**src/rtl/conv_pkg.sv**
```systemverilog
// Shared state encoding and default geometry for the convolution sequencing controller.
package conv_pkg;

  localparam int unsigned DEF_FILTER_N    = 4;
  localparam int unsigned DEF_LG_FILTER_N = 2;
  localparam int unsigned DEF_VECTOR_N    = 16;
  localparam int unsigned DEF_LG_VECTOR_N = 4;

  typedef enum logic [2:0] {
    ST_IDLE,
    ST_LOAD,
    ST_ISSUE,
    ST_DRAIN,
    ST_OUT
  } state_e;

endpackage

```
**src/rtl/conv_seq_ctrl_if.sv**
```systemverilog
// Handshake, memory-strobe and accumulator-control bundle of the convolution controller.
interface conv_seq_ctrl_if import conv_pkg::*; #(
  parameter int unsigned LG_FILTER_N = DEF_LG_FILTER_N,
  parameter int unsigned LG_VECTOR_N = DEF_LG_VECTOR_N
) ();

  logic                   start;
  logic                   s_valid;
  logic                   s_ready;
  logic                   wr_en_f;
  logic                   wr_en_x;
  logic [LG_VECTOR_N-1:0] wr_addr;
  logic [LG_VECTOR_N-1:0] rd_addr_x;
  logic [LG_FILTER_N-1:0] rd_addr_f;
  logic                   en_acc;
  logic                   clear_acc;
  logic                   m_valid;
  logic                   m_ready;
  logic                   done;

  modport master (
    input  start, s_valid, m_ready,
    output s_ready, wr_en_f, wr_en_x, wr_addr, rd_addr_x, rd_addr_f,
           en_acc, clear_acc, m_valid, done
  );

  modport slave (
    output start, s_valid, m_ready,
    input  s_ready, wr_en_f, wr_en_x, wr_addr, rd_addr_x, rd_addr_f,
           en_acc, clear_acc, m_valid, done
  );

endinterface

```
**src/rtl/conv_addr_gen.sv**
```systemverilog
// Tap (j) and output (k) counters producing the filter/sample read addresses.
module conv_addr_gen import conv_pkg::*; #(
  parameter int unsigned FILTER_N    = DEF_FILTER_N,
  parameter int unsigned LG_FILTER_N = DEF_LG_FILTER_N,
  parameter int unsigned VECTOR_N    = DEF_VECTOR_N,
  parameter int unsigned LG_VECTOR_N = DEF_LG_VECTOR_N
) (
  input  logic                   clk,
  input  logic                   reset,
  input  logic                   clr_i,
  input  logic                   j_inc_i,
  input  logic                   k_inc_i,
  output logic                   j_first_o,
  output logic                   j_last_o,
  output logic                   k_last_o,
  output logic [LG_FILTER_N-1:0] rd_addr_f_o,
  output logic [LG_VECTOR_N-1:0] rd_addr_x_o
);

  localparam logic [LG_FILTER_N-1:0] J_LAST = LG_FILTER_N'(FILTER_N - 1);
  localparam logic [LG_VECTOR_N-1:0] K_LAST = LG_VECTOR_N'(VECTOR_N - FILTER_N);

  logic [LG_FILTER_N-1:0] j_q;
  logic [LG_VECTOR_N-1:0] k_q;
  logic [LG_VECTOR_N-1:0] x_q;

  assign j_first_o   = (j_q == '0);
  assign j_last_o    = (j_q == J_LAST);
  assign k_last_o    = (k_q == K_LAST);
  assign rd_addr_f_o = j_q;
  assign rd_addr_x_o = x_q;

  // x_q tracks k+j incrementally so the sample address is a flop, not an adder output.
  always_ff @(posedge clk or posedge reset) begin
    if (reset) begin
      j_q <= '0;
      k_q <= '0;
      x_q <= '0;
    end else if (clr_i) begin
      j_q <= '0;
      k_q <= '0;
      x_q <= '0;
    end else if (k_inc_i) begin
      k_q <= k_q + LG_VECTOR_N'(1);
      x_q <= k_q + LG_VECTOR_N'(1);
    end else if (j_inc_i) begin
      j_q <= j_last_o ? '0  : j_q + LG_FILTER_N'(1);
      x_q <= j_last_o ? k_q : x_q + LG_VECTOR_N'(1);
    end
  end

endmodule

```
**src/rtl/conv_seq_ctrl.sv**
```systemverilog
// Sequences load of taps/samples, per-output MAC issue with 1-cycle read latency, and output handshake.
module conv_seq_ctrl import conv_pkg::*; #(
  parameter int unsigned FILTER_N    = DEF_FILTER_N,
  parameter int unsigned LG_FILTER_N = DEF_LG_FILTER_N,
  parameter int unsigned VECTOR_N    = DEF_VECTOR_N,
  parameter int unsigned LG_VECTOR_N = DEF_LG_VECTOR_N
) (
  input  logic            clk,
  input  logic            reset,
  conv_seq_ctrl_if.master bus
);

  localparam int unsigned       LCNT_W    = LG_VECTOR_N + 1;
  localparam logic [LCNT_W-1:0] LOAD_LAST = LCNT_W'(FILTER_N + VECTOR_N - 1);
  localparam logic [LCNT_W-1:0] TAPS      = LCNT_W'(FILTER_N);

  state_e              state_q;
  logic [LCNT_W-1:0]   lcnt_q;
  logic                s_ready_q;
  logic                en_acc_q;
  logic                clear_acc_q;
  logic                m_valid_q;

  logic                xfer;
  logic                in_taps;
  logic [LCNT_W-1:0]   x_idx;
  logic                out_xfer;
  logic                j_first;
  logic                j_last;
  logic                k_last;
  logic                j_inc;
  logic                k_inc;
  logic                clr;
  logic [LG_FILTER_N-1:0] rd_addr_f;
  logic [LG_VECTOR_N-1:0] rd_addr_x;

  assign xfer     = bus.s_valid & s_ready_q;
  assign in_taps  = (lcnt_q < TAPS);
  assign x_idx    = lcnt_q - TAPS;
  assign out_xfer = m_valid_q & bus.m_ready;

  // Write strobes follow the transfer directly; the address is held at 0 between transfers.
  assign bus.wr_en_f = xfer & in_taps;
  assign bus.wr_en_x = xfer & ~in_taps;
  assign bus.wr_addr = !xfer  ? '0 :
                       in_taps ? LG_VECTOR_N'(lcnt_q) : LG_VECTOR_N'(x_idx);

  assign bus.s_ready   = s_ready_q;
  assign bus.en_acc    = en_acc_q;
  assign bus.clear_acc = clear_acc_q;
  assign bus.m_valid   = m_valid_q;
  assign bus.done      = out_xfer & k_last;
  assign bus.rd_addr_f = rd_addr_f;
  assign bus.rd_addr_x = rd_addr_x;

  assign j_inc = (state_q == ST_ISSUE);
  assign k_inc = out_xfer & ~k_last;
  assign clr   = (state_q == ST_IDLE) | (out_xfer & k_last);

  conv_addr_gen #(
    .FILTER_N    (FILTER_N),
    .LG_FILTER_N (LG_FILTER_N),
    .VECTOR_N    (VECTOR_N),
    .LG_VECTOR_N (LG_VECTOR_N)
  ) u_addr_gen (
    .clk         (clk),
    .reset       (reset),
    .clr_i       (clr),
    .j_inc_i     (j_inc),
    .k_inc_i     (k_inc),
    .j_first_o   (j_first),
    .j_last_o    (j_last),
    .k_last_o    (k_last),
    .rd_addr_f_o (rd_addr_f),
    .rd_addr_x_o (rd_addr_x)
  );

  // en_acc/clear_acc lag each ISSUE cycle by one to line up with the memory read data.
  always_ff @(posedge clk or posedge reset) begin
    if (reset) begin
      state_q     <= ST_IDLE;
      lcnt_q      <= '0;
      s_ready_q   <= 1'b0;
      en_acc_q    <= 1'b0;
      clear_acc_q <= 1'b0;
      m_valid_q   <= 1'b0;
    end else begin
      en_acc_q    <= (state_q == ST_ISSUE);
      clear_acc_q <= (state_q == ST_ISSUE) & j_first;
      case (state_q)
        ST_IDLE: begin
          if (bus.start) begin
            state_q   <= ST_LOAD;
            lcnt_q    <= '0;
            s_ready_q <= 1'b1;
          end
        end
        ST_LOAD: begin
          if (xfer) begin
            if (lcnt_q == LOAD_LAST) begin
              state_q   <= ST_ISSUE;
              lcnt_q    <= '0;
              s_ready_q <= 1'b0;
            end else begin
              lcnt_q <= lcnt_q + LCNT_W'(1);
            end
          end
        end
        ST_ISSUE: begin
          if (j_last) state_q <= ST_DRAIN;
        end
        ST_DRAIN: begin
          state_q   <= ST_OUT;
          m_valid_q <= 1'b1;
        end
        ST_OUT: begin
          if (out_xfer) begin
            m_valid_q <= 1'b0;
            state_q   <= k_last ? ST_IDLE : ST_ISSUE;
          end
        end
        default: state_q <= ST_IDLE;
      endcase
    end
  end

endmodule

```
**src/flat_wrapper.sv**
```systemverilog
// flat-port wrapper written by rule: the top's interface ports become plain ports
module conv_seq_ctrl_flat import conv_pkg::*;
#(
  parameter int unsigned FILTER_N    = DEF_FILTER_N,
  parameter int unsigned LG_FILTER_N = DEF_LG_FILTER_N,
  parameter int unsigned VECTOR_N    = DEF_VECTOR_N,
  parameter int unsigned LG_VECTOR_N = DEF_LG_VECTOR_N
)
  (clk, reset, bus_start, bus_s_valid, bus_m_ready, bus_s_ready, bus_wr_en_f, bus_wr_en_x, bus_wr_addr, bus_rd_addr_x, bus_rd_addr_f, bus_en_acc, bus_clear_acc, bus_m_valid, bus_done);
  conv_seq_ctrl_if #(.LG_FILTER_N(LG_FILTER_N), .LG_VECTOR_N(LG_VECTOR_N)) bus_i ();
  input  logic clk;
  input  logic reset;
  input wire logic [$bits(bus_i.start)-1:0] bus_start;
  input wire logic [$bits(bus_i.s_valid)-1:0] bus_s_valid;
  input wire logic [$bits(bus_i.m_ready)-1:0] bus_m_ready;
  output wire logic [$bits(bus_i.s_ready)-1:0] bus_s_ready;
  output wire logic [$bits(bus_i.wr_en_f)-1:0] bus_wr_en_f;
  output wire logic [$bits(bus_i.wr_en_x)-1:0] bus_wr_en_x;
  output wire logic [$bits(bus_i.wr_addr)-1:0] bus_wr_addr;
  output wire logic [$bits(bus_i.rd_addr_x)-1:0] bus_rd_addr_x;
  output wire logic [$bits(bus_i.rd_addr_f)-1:0] bus_rd_addr_f;
  output wire logic [$bits(bus_i.en_acc)-1:0] bus_en_acc;
  output wire logic [$bits(bus_i.clear_acc)-1:0] bus_clear_acc;
  output wire logic [$bits(bus_i.m_valid)-1:0] bus_m_valid;
  output wire logic [$bits(bus_i.done)-1:0] bus_done;
  assign bus_i.start = bus_start;
  assign bus_i.s_valid = bus_s_valid;
  assign bus_i.m_ready = bus_m_ready;
  assign bus_s_ready = bus_i.s_ready;
  assign bus_wr_en_f = bus_i.wr_en_f;
  assign bus_wr_en_x = bus_i.wr_en_x;
  assign bus_wr_addr = bus_i.wr_addr;
  assign bus_rd_addr_x = bus_i.rd_addr_x;
  assign bus_rd_addr_f = bus_i.rd_addr_f;
  assign bus_en_acc = bus_i.en_acc;
  assign bus_clear_acc = bus_i.clear_acc;
  assign bus_m_valid = bus_i.m_valid;
  assign bus_done = bus_i.done;
  conv_seq_ctrl #(.FILTER_N(FILTER_N), .LG_FILTER_N(LG_FILTER_N), .VECTOR_N(VECTOR_N), .LG_VECTOR_N(LG_VECTOR_N)) u_core (.clk(clk), .reset(reset), .bus(bus_i));
endmodule
```
**config.mk**
```make
export PLATFORM = ihp-sg13g2
export DESIGN_NAME = conv_seq_ctrl_flat
export DESIGN_NICKNAME = d
export VERILOG_FILES = /design/src/rtl/conv_pkg.sv /design/src/rtl/conv_seq_ctrl_if.sv /design/src/rtl/conv_addr_gen.sv /design/src/rtl/conv_seq_ctrl.sv /design/src/flat_wrapper.sv
export SDC_FILE = /design/constraint.sdc
export NUM_CORES = 1
export LEC_CHECK = 0
export ABC_AREA = 1
export BUFFER_PORTS_ARGS = -buffer_cell sg13g2_buf_2
export CORE_AREA = 20 20 83 86
export DETAILED_ROUTE_END_ITERATION = 10
export DIE_AREA = 0 0 103 106
export PLACE_DENSITY = 0.82
export SETUP_SLACK_MARGIN = 0.05
export SLEW_MARGIN = 40
export SYNTH_ARGS = -nofsm -noshare
export SYNTH_HDL_FRONTEND = slang
export SYNTH_HIERARCHICAL = 1
export SYNTH_SLANG_ARGS = --single-unit
```
**constraint.sdc**
```tcl
create_clock -name clk -period 1.7 [get_ports clk]
set_input_delay 0 -clock clk [delete_from_list [all_inputs] [get_ports clk]]
set_output_delay 0 -clock clk [all_outputs]
set_load 0.05 [all_outputs]
```
After elaboration in Yosys (flattened, before gate mapping)

Cells that the tools add are included.

Register bits after elaboration: 22
Input bits: 5
Output and inout bits: 17
Word-level logic and storage cells: 79

Add/sub/neg operators: 5
Order comparisons: 1
Eq/ne operators: 13
Multiplexer cells: 29
Bitwise logic cells: 10
Reduce and logical (&&, ||, !) cells: 12

Operators with widths:

| operator              | count |
|---|---|
| $mux W4               | 8 |
| $mux W3               | 5 |
| $mux W5               | 3 |
| $pmux W3 S5           | 1 |
| $mux W2               | 5 |
| $pmux W5 S2           | 1 |
| $add A4 B1 Y4 const B | 2 |
| $reduce_bool A2 Y1    | 4 |
| $and A1 B1 Y1         | 7 |
| $eq A3 B2 Y1 const B  | 2 |
| $ne A2 B1 Y1 const B  | 3 |
| $ne A2 B2 Y1 const B  | 3 |
| $add A5 B1 Y5 const B | 1 |
| $eq A5 B5 Y1 const B  | 1 |
| $lt A5 B3 Y1 const B  | 1 |
| $reduce_and A5 Y1     | 1 |
| $eq A4 B4 Y1 const B  | 1 |
| $mux W1               | 4 |
| $pmux W1 S2           | 2 |
| $reduce_and A2 Y1     | 2 |
| $reduce_and A4 Y1     | 1 |
| $sub A4 B3 Y4 const B | 1 |
| $eq A3 B1 Y1 const B  | 1 |
| $eq A3 B3 Y1 const B  | 1 |
| 8 further kinds       | 9 |

Logic depth before layout (Yosys ltp)

Depth in word-level cells: 5
Gate-level depth with buffers: 12
Gate-level depth less buffers: 12

By module

Netlist, hierarchy kept.

Modules (own cells, without submodules):

| module        | instances | cells each | area each (um^2) | seq. area each (um^2) |
|---|---|---|---|---|
| conv_seq_ctrl | 1         | 92         | 1266.5           | 587.9 |
| conv_addr_gen | 1         | 80         | 1074.0           | 489.9 |

Worst setup path before layout

Ideal clock, no wire load.

Path kind: register to register
Start point: register u_core.m_valid_q (netlist: u_core/bus.m_valid)
End point: register u_core.u_addr_gen.x_q[2] (netlist: u_core/u_addr_gen/rd_addr_x_o[2])
Setup time: 0.118 ns
Arrival: 1.385 ns
Required time: 1.582 ns
Slack: 0.197 ns
Stages on the path, launching flop included: 11
Path buffers: 0
Clock period less this slack: 1.503 ns
Path through: dfrbpq_1 nand2_1 nor2b_1 a21o_1 inv_2 nand2_2 nor2_2 inv_2 nand2_2 a21oi_2 nor2_2

Word-level cells in the longest chain between the ends: 4
Elaborated cells on any way between the ends: 7
Classes of those cells: mux: 2; bitwise: 4; reduce/logical: 1

Ends and longest elaborated chain:

| what                                                                  | RTL line             | source |
|---|---|---|
| from (decl)                                                           | conv_seq_ctrl.sv:22  | `logic m_valid_q;` |
| from (signal assigned)                                                | conv_seq_ctrl.sv:86  | `m_valid_q <= 1'b0;` |
| from (signal assigned)                                                | conv_seq_ctrl.sv:114 | `m_valid_q <= 1'b1;` |
| from (signal assigned)                                                | conv_seq_ctrl.sv:118 | `m_valid_q <= 1'b0;` |
| $and A1 B1 Y1 *                                                       | conv_seq_ctrl.sv:40  | `assign out_xfer = m_valid_q & bus.m_ready;` |
| $and A1 B1 Y1 *                                                       | --                   |  |
| named net bus_done                                                    | flat_wrapper.sv:25   | `output wire logic [$bits(bus_i.done)-1:0] bus_done;` |
| $or A1 B1 Y1 *                                                        | conv_seq_ctrl.sv:58  | `assign clr = (state_q == ST_IDLE) \| (out_xfer & k_last);` |
| named net u_core.clr                                                  | conv_seq_ctrl.sv:33  | `logic clr;` |
| $reduce_bool A3 Y1 (no source line) / $mux W4 (equally long branches) | --                   |  |
| to (signal assigned)                                                  | conv_addr_gen.sv:45  | `x_q <= k_q + LG_VECTOR_N'(1);` |
| to (signal assigned)                                                  | conv_addr_gen.sv:48  | `x_q <= j_last_o ? k_q : x_q + LG_VECTOR_N'(1);` |
| to (decl)                                                             | conv_addr_gen.sv:25  | `logic [LG_VECTOR_N-1:0] x_q;` |

Mark *: on every way through the listed nets, which the timed path passes. The rest lies on a longest branch.
A chain may end at the register's enable or synchronous reset.

Worst setup path after layout

Start point: register u_core.u_addr_gen.k_q[0]
End point: register u_core.u_addr_gen.x_q[2] (netlist: u_core/u_addr_gen/rd_addr_x_o[2])

Elaborated cells on any way between the ends: 9
Classes of those cells: add/sub: 1; eq/ne: 1; mux: 2; bitwise: 4; reduce/logical: 1

RTL lines:

| what                                                                  | RTL line            | source |
|---|---|---|
| from (decl)                                                           | conv_addr_gen.sv:24 | `logic [LG_VECTOR_N-1:0] k_q;` |
| from (signal assigned)                                                | conv_addr_gen.sv:44 | `k_q <= k_q + LG_VECTOR_N'(1);` |
| $eq A4 B4 Y1 *                                                        | conv_addr_gen.sv:29 | `assign k_last_o = (k_q == K_LAST);` |
| named net u_core.k_last                                               | conv_seq_ctrl.sv:30 | `logic k_last;` |
| $and A1 B1 Y1 *                                                       | conv_seq_ctrl.sv:58 |  |
| $or A1 B1 Y1 *                                                        | conv_seq_ctrl.sv:58 |  |
| named net u_core.clr                                                  | conv_seq_ctrl.sv:33 |  |
| $reduce_bool A3 Y1 (no source line) / $mux W4 (equally long branches) | --                  |  |

Marks and branches as above.

==> run metrics <==
outcome=finished clean; num tapcells=0; Final Hold Viols=0; CTS tree=built; DRT Wirelength=4.17 mm; final setup fails=0; vias=1181; pins over their fanout limit=0; largest cells by area after synthesis=dfrbpq_1 (46%), nand2_1 (9.3%), a21oi_1 (7.0%); n_diodes=0; die area=0.0109 mm²; Worst Setup End Kind=register; Final Skew=10.1 ps; DP HPWL=3.28 mm; Wirelength per Cell=20.6 µm; CP required=1790 ps; initial antenna violation count=0; reg2reg setup slack=370 ps; PortBufs=21; Post-CTS Setup Repair Bufs=0; Starting Density=62.0%; IR drop worst, VDD=4.80 mV; Max Clk Rate=750 MHz; Ys Warns=5; DRC Markers=0; RSZ-0062 raised after global routing=no; drt pass-1 iters=4; Hold Path Class=input pin to asynchronous set/reset pin; post-synthesis cell type count=23; quantity of hold-fixing buffers added after cts=0; R2R depth=12; Final Cycle Share=78.5%; clock sink total=22; Power Dens Cells=873 mW/mm²; R2R Path Start=u_core/u_addr_gen/k_q[0]; CTS buffer count=5; nets=207; area leader, netlist=dfrbpq_1; Core Area=0.00377 mm²; most common cell after layout, fill and taps aside=nand2_1; ANT nets after route=0; fin. max-slew vios=0; post-synth top area share=46.0%; synthesized cell area=0.00234 mm²; critical path class=register to register; post-CTS sizing=0; Clk Latency, worst-skew pair=200 ps; final critical-path required period=1330 ps; setup TNS=0 ps; Final Cell Area=0.00259 mm²; MaxCap Viol Count=0; root buffer cell=buf_2; CP Launch Type=register; post-synthesis cell count=172; syn_area_per_cell=13.6 µm²; clk slew on worst S/H paths=60 ps; reg2reg end=u_core/u_addr_gen/rd_addr_x_o[2]; global-route wire length before repair=6.77 mm; vias in the first global route=1159; commonest non-fill, non-tap cells in the layout=nand2_1 (30), buf_2 (26), inv_1 (26), dfrbpq_1 (22), nor2_1 (20); GRT Util Overall=5.68%; Die Y=106 µm; pin count of the biggest net entering global routing=9; DRT iter0 DRCs=84; sequential share of the synthesized area=46.0%; Static Leak=84.2 nW; Rel. slew slack=90.3%; worst slew pin tran=242 ps; IO Pins=22; Mapped Nets=177; critical path peak fanout=8; Seq cells post-synth=22; Clock Tree Buf Depth=2; Cell Area, Placed=0.00253 mm²; total grt overflow=0; FP Rows=16; P&R area growth vs syn=10.5%; vias per cell=5.85; share of cells above drive strength 1=22.3%; die extent in x=103 µm; Crit path arrival time=1430 ps; H-tree depth=2; Placer Congestion=0.513
==> worst max-delay path, stage by stage (launching register included) <==
cell and delay, ps:
dfrbpq_1 210, nor2_1 70, inv_1 40, nor3_1 170, nor2b_1 180, a21o_1 150, inv_2 40, nand2_2 70
nor2_2 80, inv_2 60, nand2_2 60, a21oi_2 70, nor2_2 30
==> synth_stat cells <==
library cell	number
dfrbpq_1	22
inv_4	2
nand2_1	30
nand2b_1	3
nor3_2	2
nand2_2	4
o21ai_1	8
a221oi_1	1
a21oi_1	18
nand3_1	11
nor2_2	6
and3_1	1
a22oi_1	2
nor2b_1	6
nor2_1	20
nor2b_2	1
inv_2	3
a21o_1	3
buf_8	1
a21oi_2	1
nor3_1	2
inv_1	24
nor4_1	1
==> metrics by stage <==
stage | setup WS, ps | power (mW) | util [%] | hold slack [ps] | instances
3_3_place_gp | 491 | 2.05 | 67.0 | 239 | 195
2_1_floorplan | 197 | 1.86 | - | 165 | 172
4_1_cts | 363 | 2.26 | 68.5 | 25.5 | 202
3_5_place_dp | 372 | 2.09 | 67.0 | 241 | 195
6_report | 366 | 2.26 | 68.5 | 37.8 | 202
5_1_grt | 255 | 2.40 | 68.5 | 18.2 | 202
==> sequential cells by signal, indices dropped and copies added, names as in the netlist <==
name,flops
u_core/lcnt_q,5
u_core/state_q,3
u_core/bus.m_valid,1
u_core/u_addr_gen/k_q,4
u_core/bus.clear_acc,1
u_core/u_addr_gen/rd_addr_x_o,4
u_core/u_addr_gen/rd_addr_f_o,2
u_core/bus.en_acc,1
u_core/bus.s_ready,1
==> how the worst max path moves through the flow <==
stage,start,endpoint,slack (ps),depth (start not counted)
floorplan,u_core/bus.m_valid,u_core/u_addr_gen/rd_addr_x_o[2],200,10
global placement,u_core/u_addr_gen/k_q[1],u_core/u_addr_gen/rd_addr_x_o[2],490,12
detailed placement,u_core/u_addr_gen/k_q[1],u_core/u_addr_gen/rd_addr_x_o[2],370,12
CTS,u_core/u_addr_gen/k_q[0],u_core/u_addr_gen/rd_addr_x_o[2],360,12
global route,u_core/u_addr_gen/k_q[0],u_core/u_addr_gen/rd_addr_x_o[2],260,12
finish,u_core/u_addr_gen/k_q[0],u_core/u_addr_gen/rd_addr_x_o[2],370,12
==> cells by family after synthesis <==
group           synth area share (%)
simple gates                    31.6
flops                           46.0
buf+inv                         8.45
compound gates                  13.9
==> metal layers <==
metal / global-route usage [%] / routed length (µm)
Metal3: 9.08 / 1890
Metal4: 0 / 186
Metal2: 14.4 / 2090
Metal5: 0 / 0
==> power breakdown <==
group	switching, mW	internal (mW)
Clock	0.108	0.0623
Combinational	0.682	0.332
Sequential	0.114	0.958
==> area by class of cell <==
cell class	instances	area (µm²)
Fill cell	202	1190
Sequential cell	22	1080
Multi-Input combinational cell	120	1070
Timing Repair Buffer	24	212
Inverter	29	174
Clock buffer	5	45.4
Clock inverter	2	10.9
Power figures use the tool's default switching activity.
